<file path="src/rtl/foobar_multi.sv">
// Multi-channel divisibility tick generator: a free-running step counter plus per-channel
// phase trackers that pulse fire_o and count events, with a combined "all fired" flag/counter.
module foobar_multi #(
    parameter int unsigned N_CH   = 2,
    parameter int unsigned DIV_W  = 8,
    parameter int unsigned EV_W   = 8,
    parameter int unsigned STEP_W = 16
) (
    input  logic                   clk,
    input  logic                   rst,
    input  logic                   en,
    input  logic                   clr,
    input  logic                   sat,
    input  logic [N_CH*DIV_W-1:0]  div_i,
    output logic [STEP_W-1:0]      step_o,
    output logic [N_CH-1:0]        fire_o,
    output logic                   all_o,
    output logic [N_CH*EV_W-1:0]   cnt_o,
    output logic [EV_W-1:0]        all_cnt_o
);

    logic [STEP_W-1:0]     step_q, step_d;
    logic [N_CH*DIV_W-1:0] phase_q, phase_d;
    logic [N_CH-1:0]       fire_q, fire_d;
    logic                  all_q, all_d;
    logic [N_CH*EV_W-1:0]  cnt_q, cnt_d;
    logic [EV_W-1:0]       all_cnt_q, all_cnt_d;

    logic [N_CH-1:0]       active;
    logic [DIV_W-1:0]      div_c, ph_c, ph_n;

    function automatic logic [EV_W-1:0] bump(input logic [EV_W-1:0] c, input logic s);
        return (s && (&c)) ? c : c + 1'b1;
    endfunction

    always_comb begin
        step_d    = step_q;
        phase_d   = phase_q;
        fire_d    = '0;
        all_d     = 1'b0;
        cnt_d     = cnt_q;
        all_cnt_d = all_cnt_q;
        active    = '0;
        div_c     = '0;
        ph_c      = '0;
        ph_n      = '0;
        if (en) begin
            step_d = step_q + 1'b1;
            for (int i = 0; i < int'(N_CH); i++) begin
                div_c     = div_i[i*DIV_W +: DIV_W];
                ph_c      = phase_q[i*DIV_W +: DIV_W];
                active[i] = (div_c != '0);
                // >= (not ==) so a shrunken divisor snaps the phase back to 0 next edge
                if (!active[i] || (ph_c >= div_c - 1'b1)) begin
                    ph_n = '0;
                end else begin
                    ph_n = ph_c + 1'b1;
                end
                phase_d[i*DIV_W +: DIV_W] = ph_n;
                fire_d[i] = active[i] && (ph_n == '0);
                if (fire_d[i]) begin
                    cnt_d[i*EV_W +: EV_W] = bump(cnt_q[i*EV_W +: EV_W], sat);
                end
            end
            all_d = (|active) && (&(fire_d | ~active));
            if (all_d) begin
                all_cnt_d = bump(all_cnt_q, sat);
            end
        end
    end

    always_ff @(posedge clk or negedge rst) begin
        if (!rst) begin
            step_q    <= '0;
            phase_q   <= '0;
            fire_q    <= '0;
            all_q     <= 1'b0;
            cnt_q     <= '0;
            all_cnt_q <= '0;
        end else if (clr) begin
            step_q    <= '0;
            phase_q   <= '0;
            fire_q    <= '0;
            all_q     <= 1'b0;
            cnt_q     <= '0;
            all_cnt_q <= '0;
        end else begin
            step_q    <= step_d;
            phase_q   <= phase_d;
            fire_q    <= fire_d;
            all_q     <= all_d;
            cnt_q     <= cnt_d;
            all_cnt_q <= all_cnt_d;
        end
    end

    assign step_o    = step_q;
    assign fire_o    = fire_q;
    assign all_o     = all_q;
    assign cnt_o     = cnt_q;
    assign all_cnt_o = all_cnt_q;

endmodule

</file>
<file path="config.mk">
export PLATFORM = asap7
export DESIGN_NAME = foobar_multi
export DESIGN_NICKNAME = d
export VERILOG_FILES = /design/src/rtl/foobar_multi.sv
export SDC_FILE = /design/constraint.sdc
export NUM_CORES = 1
export LEC_CHECK = 0
export BUFFER_PORTS_ARGS = -buffer_cell BUFx2_ASAP7_75t_R
export CORE_ASPECT_RATIO = 1.2
export CORE_MARGIN = 1
export CORE_UTILIZATION = 54
export CORNER = TC
export CTS_BUF_LIST = BUFx8_ASAP7_75t_R
export DETAILED_ROUTE_END_ITERATION = 6
export PLACE_DENSITY_LB_ADDON = 0.15
export SLEW_MARGIN = 10
export SYNTH_ARGS = -nofsm -noshare
export SYNTH_HDL_FRONTEND = slang
export SYNTH_SLANG_ARGS = --single-unit
</file>
<file path="constraint.sdc">
# times in ps, capacitances in fF
create_clock -name clk -period 390 [get_ports clk]
set_input_delay 19.5 -clock clk [delete_from_list [all_inputs] [get_ports clk]]
set_output_delay 19.5 -clock clk [all_outputs]
set_load 0.5 [all_outputs]
</file>
After elaboration in Yosys (flattened, before gate mapping)
Index checks and enable logic that the tools add are counted.
{"block": "totals", "in_bits": 21, "register_bits": 59, "out_inout_bits": 43}
{"block": "op_classes", "n_lt_le_gt_ge": 2, "muxes": 22, "n_addsub": 8, "eq_ne": 3, "reduce_logical": 26, "n_bitwise": 2}
{"operator": "$mux 16", "n": 6}
{"operator": "$mux 8", "n": 12}
{"operator": "$add 8x1->8 const B", "n": 5}
{"operator": "$reduce_and 8->1", "n": 3}
{"operator": "$add 16x1->16 const B", "n": 1}
{"operator": "$ge 8x8->1", "n": 2}
{"operator": "$logic_not 8->1", "n": 2}
{"operator": "$reduce_bool 8->1", "n": 2}
{"operator": "$sub 8x1->8 const B", "n": 2}
{"operator": "$reduce_and 3->1", "n": 3}
{"operator": "$reduce_bool 2->1", "n": 4}
{"operator": "$logic_and 1x1->1", "n": 6}
{"operator": "$ne 2x2->1 const B", "n": 3}
{"operator": "$mux 2", "n": 2}
{"operator": "$logic_not 1->1", "n": 2}
{"operator": "$logic_or 1x1->1", "n": 2}
{"operator": "$mux 1", "n": 2}
{"operator": "$not 2->2", "n": 1}
{"operator": "$or 2x2->2", "n": 1}
{"operator": "$reduce_and 2->1", "n": 1}
{"operator": "$reduce_or 2->1", "n": 1}

Longest topological paths before layout
Gate-level depths: netlist of the first run.
{"block": "logic_depth", "ltp_word": 13, "mapped_depth": 13, "mapped_depth_nobuf": 11}

Worst setup path before layout of the first run
No wires, ideal clock.
{"block": "synth_timing", "kind": "input to register", "from": "input port div_i[12]", "to": "register cnt_q[11], in the netlist cnt_o[11]", "slack_ps": -52.3, "stages": 12, "required_time_ps": 381.5, "setup_time_ps": 8.5, "arrival_time_ps": 433.8, "cell_sequence": "OR5x1 -> BUFx3 -> OR3x1 -> BUFx3 -> FAx1 -> OA211x2 -> AO221x1 -> OA21x2 -> NAND3x1 -> BUFx3 -> OAI21x1 -> OA211x2"}
{"block": "synth_via", "elab_chain_len": 9, "elab_cells_between_ends": 11}
{"element": "from (decl)", "line": "14", "text": "input logic [N_CH*DIV_W-1:0] div_i,"}
{"element": "$sub 8x1->8 or $reduce_bool 8->1 (tied branches)", "line": "54, 52"}
{"element": "$ge 8x8->1 or $logic_not 1->1 (tied branches)", "line": "54", "text": "if (!active[i] || (ph_c >= div_c - 1'b1)) begin"}
{"element": "$logic_or 1x1->1", "line": "54"}
{"element": "$mux 8", "line": "54"}
{"element": "$mux 8", "line": "47", "text": "if (en) begin"}
{"element": "$logic_not 8->1", "line": "60", "text": "fire_d[i] = active[i] && (ph_n == '0);"}
{"element": "$logic_and 1x1->1 (*)", "line": "60"}
{"element": "$reduce_bool 2->1 (no source line) (*)"}
{"element": "$reduce_and 3->1 (no source line) (*)"}
{"element": "to (signal assigned)", "line": "92", "text": "cnt_q <= cnt_d;"}
{"element": "to (decl)", "line": "26", "text": "logic [N_CH*EV_W-1:0] cnt_q, cnt_d;"}
Every way passes the cells marked *; elsewhere a longest branch is shown, timed or not. The select of a mux whose other input is x is not followed.
A chain may end at the register's enable or synchronous reset.

Worst setup path in the final report of the first run
{"block": "layout_timing", "from": "input port div_i[8]", "to": "register all_cnt_q[2], in the netlist all_cnt_o[2]"}
{"block": "layout_via", "elab_chain_len": 12, "elab_cells_between_ends": 16}
{"element": "$sub 8x1->8 or $reduce_bool 8->1 (tied branches)", "line": "54, 52"}
{"element": "$ge 8x8->1 or $logic_not 1->1 (tied branches)", "line": "54"}
{"element": "$logic_or 1x1->1", "line": "54"}
{"element": "$mux 8", "line": "54"}
{"element": "$mux 8", "line": "47"}
{"element": "$logic_not 8->1", "line": "60"}
{"element": "$logic_and 1x1->1", "line": "60"}
{"element": "$or 2x2->2", "line": "65", "text": "all_d = (|active) && (&(fire_d | ~active));"}
{"element": "$reduce_and 2->1", "line": "65"}
{"element": "$logic_and 1x1->1 (*)", "line": "65"}
{"element": "$reduce_bool 2->1 (no source line) (*)"}
{"element": "$reduce_and 3->1 (no source line) (*)"}
{"element": "to (signal assigned)", "line": "93", "text": "all_cnt_q <= all_cnt_d;"}
{"element": "to (decl)", "line": "27", "text": "logic [EV_W-1:0] all_cnt_q, all_cnt_d;"}
Marks and branches as above.

==> results of run 1 <==
layout make-up:
class / instances / area (sq um) / area share (%)
tap: 82 / 2.39 / 3.34
tie: 59 / 2.58 / 3.61
multi-input combinational: 284 / 29.8 / 41.6
clock inverter: 5 / 0.335 / 0.469
clock buffer: 11 / 1.92 / 2.69
timing repair buffer: 104 / 8.66 / 12.1
inverter: 80 / 3.51 / 4.91
sequential: 59 / 22.4 / 31.2
power groups by stage:
stage	Sequential (mW)	Combinational, mW	Clock [mW]
2_1_floorplan	0.105	0.0316	0
3_3_place_gp	0.105	0.0465	0
3_5_place_dp	0.105	0.0470	0
4_1_cts	0.103	0.0471	0.172
5_1_grt	0.103	0.0525	0.178
6_report	0.103	0.0497	0.170
state kept, by name (all words and copies together) (netlist names):
register   count
cnt_o         16
phase_q       16
step_o        16
all_cnt_o      8
fire_o         2
all_o          1
cell families (layout without fill, tap and decap cells):
kind of cell / count (synthesis) / count (layout) / share of synthesized area, %
AO/OA/AOI/OAI: 93 / 93 / 18.5
XOR/XNOR: 16 / 16 / 4.56
adder cells (fa/ha/maj): 4 / 4 / 1.18
buffers and inverters: 96 / 200 / 8.46
flip-flops: 59 / 59 / 39.3
other: 1 / 59 / 0.0769
AND/OR/NAND/NOR: 171 / 171 / 27.9
placed cells by master, fill, tap and decap left out, drive strengths merged, types with 4 or more instances in the layout:
| cell type | instances |
|---|---|
| BUF | 115 |
| NAND2 | 13 |
| OR2 | 14 |
| DFFASRHQN | 59 |
| OR3 | 48 |
| AND5 | 8 |
| OAI21 | 15 |
| AND2 | 18 |
| OR4 | 9 |
| AND3 | 25 |
| AO21 | 35 |
| AO33 | 4 |
| INV | 85 |
| TIEHI | 59 |
| AO32 | 4 |
| XNOR2 | 13 |
| OA21 | 10 |
| OA211 | 10 |
| NOR2 | 24 |
| AO221 | 4 |
| AND4 | 4 |
path summary, 6_finish.rpt:
| check | cells past startpoint | slack, ps | end |
|---|---|---|---|
| max | 11 | 9 | all_cnt_o[2] |
| min | 2 | 4 | step_o[11] |
| min reg2reg | 2 | 73 | step_o[3] |
| max in group asynchronous | 5 | 330 | phase_q[6] |
| max reg2reg | 8 | 10 | all_cnt_o[2] |
| min in group asynchronous | 4 | 12 | step_o[5] |
critical path: stages:
cell and delay, ps:
BUFx2 17, OR5x1 51, OR3x1 40, FAx1 46, BUFx3 26, OA211x2 35
AO221x1 36, OA21x2 34, NAND3x1 48, OR4x1 31, AO33x2 29
metal layers:
metal / up-vias / share of wire, %
M4: 35 / 9.6
M5: 0 / 2.7
M2: 2437 / 34
M6: 0 / 0
M7: - / 0
M3: 268 / 53
M1: 1757 / -
==> results.sh, run 1 <==
export IMPL_routed_via_density=6.57
export IMPL_cts_buffers=9
export IMPL_yosysWarningCount=1
export IMPL_initial_core_util_pct=55.0
export IMPL_syn_area_sq_um=56.9
export IMPL_gr_max_usage_layer="M3"
export IMPL_min_delay_start="clr"
export IMPL_syn_area_per_cell_sq_um=0.129
export IMPL_rsz0062_at_grt="no"
export IMPL_pwr_share_comb_pct=15.4
export IMPL_critPathLaunch="div_i[8]"
export IMPL_routed_wl_m3_um=593
export IMPL_final_cells=684
export IMPL_finish_utilization_pct=69.2
export IMPL_vias=4497
export IMPL_grtUsagem4_pct=2.85
export IMPL_syn_inst=440
export IMPL_io_pins=64
export IMPL_finalInstanceArea_sq_um=71.6
export IMPL_ant_nets=0
export IMPL_synth_top_area_share_pct=39.3
export IMPL_period_needed_ps=381
export IMPL_worstPathRequired_ps=423
export IMPL_antenna_cells=0
export IMPL_p_int_uw=222
export IMPL_worst_pin_slew_ps=112
export IMPL_power_leakage_nw=57.8
export IMPL_firstDrtPassIters=4
export IMPL_cts_htree_levels=3
export IMPL_use_m2_pct=19.5
export IMPL_grt_pass1_vias=4271
export IMPL_place_ws_ps=-43.4
export IMPL_finalPower_uw=322
export IMPL_root_buffer="BUFx8"
export IMPL_wirelength_m2_um=382
export IMPL_fillCellCount=572
export IMPL_yosys_top_cells_count="79 x INVx1, 59 x DFFASRHQNx1, 48 x OR3x1, 35 x AO21x1, 25 x AND3x1"
export IMPL_finalHoldViolations=0
export IMPL_wl_per_cell_um=1.63
export IMPL_hold_slack_ps=4.28
export IMPL_status="complete, no violations"
export IMPL_gp_congestion=0.538
export IMPL_grt_usage_pct=9.29
export IMPL_fin_worst_skew_ps=3.04
export IMPL_relSlewSlack_pct=65.1
export IMPL_fin_setup_tns_ps=0
export IMPL_portBuffers=63
export IMPL_hold_buffers=0
export IMPL_clkSlewWorstSetupHoldPaths_ps=14
export IMPL_place_hpwl_um=847
export IMPL_grtUsagem3_pct=20.1
export IMPL_ys_async_sr_fraction_pct=100
export IMPL_slew_viol_final=0
export IMPL_core_sq_um=103
export IMPL_totalWireLength_um=1110
export IMPL_clkSinkCount=59
export IMPL_irDropWorstVdd_v=0.00230
export IMPL_post_dp_cell_area_sq_um=68.5
export IMPL_die_y_um=13.2
export IMPL_p_seq_share_pct=31.9
export IMPL_post_cts_setup_buffers=0
export IMPL_die_area_sq_um=151
export IMPL_synth_top_flop_cell="DFFASRHQNx1"
export IMPL_drive_above_1_share_pct=32.9
export IMPL_arrival_ps=413
export IMPL_clk_latency_ps=53
export IMPL_synth_cell_types=38
export IMPL_setup_slack_ps=9.31
export IMPL_p_switching_uw=100
export IMPL_max_cap_violations=0
export IMPL_worstSetupPathType="in -> reg"
export IMPL_grt_pass1_wl_um=1850
export IMPL_startpoint_type="input port"
export IMPL_cts_resized=0
export IMPL_die_x_um=11.4
export IMPL_grt_ovfl_total=0
export IMPL_fin_nets=620
export IMPL_area_growth_pct=25.8
export IMPL_synth_seq_area_share_pct=39.3
export IMPL_min_period_over_period_pct=97.6
export IMPL_cts_tree="built"
export IMPL_numPlacedInstances=663
export IMPL_max_freq_ghz=2.63
export IMPL_synth_top_area_cell="DFFASRHQNx1"
export IMPL_p_clk_share_pct=52.7
export IMPL_hp_class="in -> reg"
export IMPL_power_density_nw_per_um2=4500
export IMPL_setup_viol=0
export IMPL_rows=41
export IMPL_drtIter0Drc=135
export IMPL_cts_buffer_depth=2
export IMPL_grt_max_degree=60
export IMPL_regToRegStartpoint="phase_q[15]"
export IMPL_worstSetupEndpointType="flop"
export IMPL_synth_most_common_cell="INVx1"
export IMPL_wl_m4_um=107
export IMPL_synth_seq_cells=59
export IMPL_yosys_top_cells_area="DFFASRHQNx1 39%, OR3x1 7.4%, INVx1 6.1%"
export IMPL_cp_max_fo=11
export IMPL_p_sw_share_pct=31.1
export IMPL_drc=0
(Power assumes the default switching activity.)
==> run 2: changes to the inputs <==
CORE_ASPECT_RATIO = 1.4   (was 1.2)
==> run 2 against run 1 <==
Against the previous run:
- the flow now finishes with violations (hold timing)
- fmax grew 0.39%
- clock-buffer cell count shrank 2
- wire length grew 3.9%
- via count is essentially flat
- setup slack gained 1.5 ps
- worst hold slack lost 5.1 ps
- sequential cell count is the same
- sequential power is essentially flat
- first-iteration DRC count shrank 30%
- register-to-register slack is essentially flat
- combinational power shrank 3%
- sequential share of layout area grew 0.35 points
==> results.sh, run 2 (synthesized netlist as in run 1, its figures left out) <==
export IMPL_seq_area_sq_um=22.4
export IMPL_wirelength_m2_um=394
export IMPL_portBuffers=63
export IMPL_worstSetupEndpointType="flop"
export IMPL_max_freq_ghz=2.64
export IMPL_relSlewSlack_pct=35.7
export IMPL_cts_buffers=9
export IMPL_hold_slack_ps=-0.831
export IMPL_highest_layer="M5"
export IMPL_cts_tree="built"
export IMPL_firstDrtPassIters=2
export IMPL_drive_above_1_share_pct=32.3
export IMPL_post_dp_cell_area_sq_um=68.8
export IMPL_worstSetupPathType="reg -> reg"
export IMPL_worst_pin_slew_ps=206
export IMPL_gp_congestion=0.522
export IMPL_arrival_ps=426
export IMPL_die_x_um=10.7
export IMPL_routed_via_density=6.56
export IMPL_startpoint_type="flop"
export IMPL_grt_max_degree=44
export IMPL_fin_nets=616
export IMPL_grt_ovfl_total=0
export IMPL_max_cap_violations=0
export IMPL_max_stage_delay_ps=74
export IMPL_min_period_over_period_pct=97.2
export IMPL_rr_worst_depth=10
export IMPL_fillCellCount=616
export IMPL_period_needed_ps=379
export IMPL_drtIter0Drc=95
export IMPL_hp_class="in -> async"
export IMPL_routed_wl_m3_um=622
export IMPL_core_sq_um=103
export IMPL_status="finished with violations"
export IMPL_crit_top_cell="AO21x1"
export IMPL_power_leakage_nw=56.2
export IMPL_post_cts_setup_buffers=0
export IMPL_grt_pass1_wl_um=1910
export IMPL_root_buffer="BUFx8"
export IMPL_totalWireLength_um=1160
export IMPL_fin_worst_skew_ps=2.69
export IMPL_rows=44
export IMPL_clk_latency_ps=52
export IMPL_initial_core_util_pct=55.4
export IMPL_rsz0062_at_grt="no"
export IMPL_cts_htree_levels=3
export IMPL_cts_resized=0
export IMPL_slowest_stage="DFFASRHQNx1"
export IMPL_slew_viol_final=0
export IMPL_clkSlewWorstSetupHoldPaths_ps=14
export IMPL_layout_common_cells="81 x INVx1, 63 x BUFx2, 59 x DFFASRHQNx1, 59 x TIEHIx1, 48 x OR3x1"
export IMPL_wl_m4_um=103
export IMPL_setup_slack_ps=10.8
export IMPL_failed_checks="hold timing"
export IMPL_ant_nets=0
export IMPL_cp_cell_sequence="FAx1 -> BUFx3 -> OA211x2 -> AO221x1 -> NOR2x1 -> AO21x1 -> AO21x1 -> BUFx6f -> OR4x1 -> AO33x2"
export IMPL_die_y_um=14.1
export IMPL_vias=4499
export IMPL_place_ws_ps=-35.6
export IMPL_place_hpwl_um=893
export IMPL_multi_input_area_sq_um=29.8
export IMPL_irDropWorstVdd_v=0.00235
export IMPL_finalHoldViolations=1
export IMPL_timing_rr_end="all_cnt_o[2]"
export IMPL_io_pins=64
export IMPL_setup_viol=0
export IMPL_power_density_nw_per_um2=4290
export IMPL_grt_pass1_vias=4220
export IMPL_r2r_setup_slack_ps=11
export IMPL_wl_per_cell_um=1.69
export IMPL_clkSinkCount=59
export IMPL_worstPathRequired_ps=437
export IMPL_cp_max_fo=12
export IMPL_final_common_cell="INVx1"
export IMPL_grt_usage_pct=9.76
export IMPL_hold_buffers=0
export IMPL_regToRegStartpoint="phase_q[7]"
export IMPL_cts_buffer_depth=2
export IMPL_antenna_cells=0
export IMPL_die_area_sq_um=151
export IMPL_finalInstanceArea_sq_um=70.8
export IMPL_drc=0
export IMPL_area_growth_pct=24.4
## run 2: cell types whose count changed in the layout (fill, tap and decap cells not counted), sizes merged
cell  change
BUF       -6
INV       +2
## run 2: through the flow
stage               power [mW]  util (%)  setup TNS (ps)  std cells
floorplan                0.136         -            -969        498
global placement         0.152      67.0            -726        670
detailed placement       0.153      67.0            -982        670
CTS                      0.305      69.0               0        686
global route             0.315      69.0               0        686
finish                   0.304      69.0               0        686
## run 2: report_power, final
part / internal (mW) / leakage [nW] / total [mW] / switching [mW]
Clock: 0.0832 / 2.56 / 0.153 / 0.0697
Sequential: 0.101 / 8.34 / 0.103 / 0.00192
Combinational: 0.0205 / 45.3 / 0.0482 / 0.0277
Total: 0.205 / 56.2 / 0.304 / 0.0992
## run 2: worst max-delay path by stage
stage	endpoint	startpoint
after floorplan	all_cnt_o[4]	div_i[8]
after global placement	all_cnt_o[2]	div_i[0]
after detailed placement	all_cnt_o[2]	div_i[0]
after CTS	all_cnt_o[2]	phase_q[7]
after global routing	all_cnt_o[2]	phase_q[7]
final	all_cnt_o[2]	phase_q[7]
## run 2: layout make-up
cell class,instances,share of cell area (%)
sequential,59,31.6
clock inverter,7,0.618
inverter,80,4.96
multi-input combinational,284,42.1
clock buffer,9,2.22
timing repair buffer,100,11.2
tie,59,3.65
tap,88,3.63
## run 2: per-layer routing
| layer | GRT usage (%) | vias up |
|---|---|---|
| M6 | 0 | 0 |
| M3 | 21.3 | 247 |
| M5 | 3.05 | 0 |
| M7 | 0 | - |
| M2 | 20.5 | 2461 |
| M1 | - | 1750 |
| M4 | 2.42 | 41 |
## run 2: critical path, delay by kind of cell, from the launching register on
kind | cells | cell delay [ps]
DFF | 1 | 74
adders and majority gates | 1 | 46
and+or+nand+nor | 2 | 53
buffers and inverters | 2 | 49
AOI/OAI and AO/OA | 5 | 149
==> run 3: changes to the inputs <==
CORE_UTILIZATION = 30   (was 54)
SLEW_MARGIN = 30   (was 10)
TNS_END_PERCENT = 1   (was default)
==> run 3 against run 2 <==
Against the previous run:
- wire length up 9.9%
- clock skew up 0.34 ps
- fmax grew 1.6%
- setup slack gained 5.9 ps
- sequential cell count unchanged
- clock-buffer cell count stayed put
- cell count up 6.6%
- core utilization shrank 30 points
- critical path depth unchanged
- worst hold slack better by 1.6 ps
- clock power up 6%
- cell area up 3.4%
- the flow now finishes without violations
==> results.sh, run 3 (synthesized netlist as in run 1, its figures left out) <==
export IMPL_final_cells=731
export IMPL_antenna_cells=0
export IMPL_max_cap_violations=0
export IMPL_grt_ovfl_total=0
export IMPL_worstSetupPathType="reg -> reg"
export IMPL_layout_common_cells="79 x INVx1, 66 x BUFx2, 59 x DFFASRHQNx1, 59 x TIEHIx1, 48 x OR3x1"
export IMPL_grt_max_degree=44
export IMPL_status="complete, no violations"
export IMPL_clkSlewWorstSetupHoldPaths_ps=16
export IMPL_wl_per_cell_um=1.74
export IMPL_relSlewSlack_pct=65.5
export IMPL_grt_usage_pct=6.39
export IMPL_root_buffer="BUFx8"
export IMPL_fillCellCount=1012
export IMPL_final_common_cell="INVx1"
export IMPL_fin_worst_skew_ps=3.03
export IMPL_cts_tree="built"
export IMPL_rsz0062_at_grt="no"
export IMPL_finalHoldViolations=0
export IMPL_io_pins=64
export IMPL_min_period_over_period_pct=95.7
export IMPL_startpoint_type="flop"
export IMPL_drc=0
export IMPL_wirelength_m2_um=472
export IMPL_period_needed_ps=373
export IMPL_power_leakage_nw=58.8
export IMPL_post_dp_cell_area_sq_um=70.5
export IMPL_finalPower_uw=316
export IMPL_clk_latency_ps=54
export IMPL_numPlacedInstances=710
export IMPL_worstPathRequired_ps=425
export IMPL_fin_setup_tns_ps=0
export IMPL_die_y_um=18.3
export IMPL_hp_class="in -> reg"
export IMPL_core_sq_um=188
export IMPL_worst_pin_slew_ps=110
export IMPL_max_stage_delay_ps=73
export IMPL_cts_buffer_depth=2
export IMPL_fin_nets=629
export IMPL_max_freq_ghz=2.68
export IMPL_portBuffers=63
export IMPL_slew_viol_final=0
export IMPL_slowest_stage="DFFASRHQNx1"
export IMPL_crit_top_cell="BUFx3"
export IMPL_post_cts_setup_buffers=0
export IMPL_drtIter0Drc=83
export IMPL_arrival_ps=408
export IMPL_irDropWorstVdd_v=0.00146
export IMPL_vias=4566
export IMPL_die_area_sq_um=249
export IMPL_finalInstanceArea_sq_um=73.2
export IMPL_cp_max_fo=5
export IMPL_grt_pass1_vias=4378
export IMPL_drive_above_1_share_pct=34.0
export IMPL_setup_viol=0
export IMPL_place_hpwl_um=974
export IMPL_wl_m4_um=98
export IMPL_routed_wl_m3_um=659
export IMPL_initial_core_util_pct=30.2
export IMPL_cts_htree_levels=3
export IMPL_worstSetupEndpointType="flop"
export IMPL_area_growth_pct=28.7
export IMPL_cts_resized=0
export IMPL_clkSinkCount=59
export IMPL_grt_pass1_wl_um=2060
export IMPL_routed_via_density=6.25
export IMPL_cts_buffers=9
export IMPL_totalWireLength_um=1270
export IMPL_cp_cell_sequence="FAx1 -> BUFx3 -> OA211x2 -> AO221x1 -> NOR2x1 -> AO21x1 -> BUFx3 -> AOI21x1 -> AND3x1 -> AO33x2"
export IMPL_ant_nets=0
export IMPL_gp_congestion=0.537
export IMPL_die_x_um=13.6
export IMPL_rows=60
export IMPL_power_density_nw_per_um2=4320
export IMPL_firstDrtPassIters=4
## run 3: what timing repair did
action                     CTS  global route
hold endpoints to repair     0            13
hold buffers                 0             3
setup endpoints to repair    0             7
## run 3: power by group
part / switching (mW) / internal [mW]
registers: 0.00169 / 0.101
logic: 0.0286 / 0.0227
clock network: 0.0769 / 0.0851
total: 0.107 / 0.209
## run 3: path summary, 6_finish.rpt
kind	from	end	slack (ps)	cells past startpoint
setup reg to reg	phase_q[7]	all_cnt_o[2]	17	10
hold / removal	clr	step_o[11]	0.8	2
hold reg to reg	step_o[14]	step_o[14]	75	2
max in group asynchronous	rst	phase_q[0]	325	5
setup / recovery	phase_q[7]	all_cnt_o[2]	17	10
min in group asynchronous	rst	step_o[3]	15	4
## run 3: final cells by class
class,count,area (sq um),area share (%)
clock buffer,9,1.57,2.15
clock inverter,7,0.525,0.717
sequential,59,22.4,30.6
tap,120,3.50,4.78
timing repair buffer,113,9.33,12.7
tie,59,2.58,3.53
inverter,80,3.51,4.80
multi-input combinational,284,29.8,40.7
## run 3: critical path, delay by kind of cell (launching register included)
| family | cells | cell delay [ps] |
|---|---|---|
| flops | 1 | 73 |
| fa+ha+maj | 1 | 44 |
| simple gates | 2 | 53 |
| compound gates | 5 | 138 |
| buf+inv | 2 | 46 |
## run 3: through the flow
stage	setup WS, ps	hold slack [ps]	util [%]
2_1_floorplan	-48.1	-1.66	-
3_3_place_gp	-29.1	61.0	37.5
3_5_place_dp	-35.5	60.9	37.5
4_1_cts	10.7	0.109	38.6
5_1_grt	1.09	1.17	38.9
6_report	16.6	0.799	38.9
## run 3: routing by layer
layer | share of wire (%) | vias up | track usage [%]
M1 | - | 1774 | -
M2 | 37 | 2548 | 13.6
M3 | 52 | 204 | 13.3
M4 | 7.7 | 40 | 1.95
M5 | 3.1 | 0 | 2.27
M6 | 0 | 0 | 0
M7 | 0 | - | 0
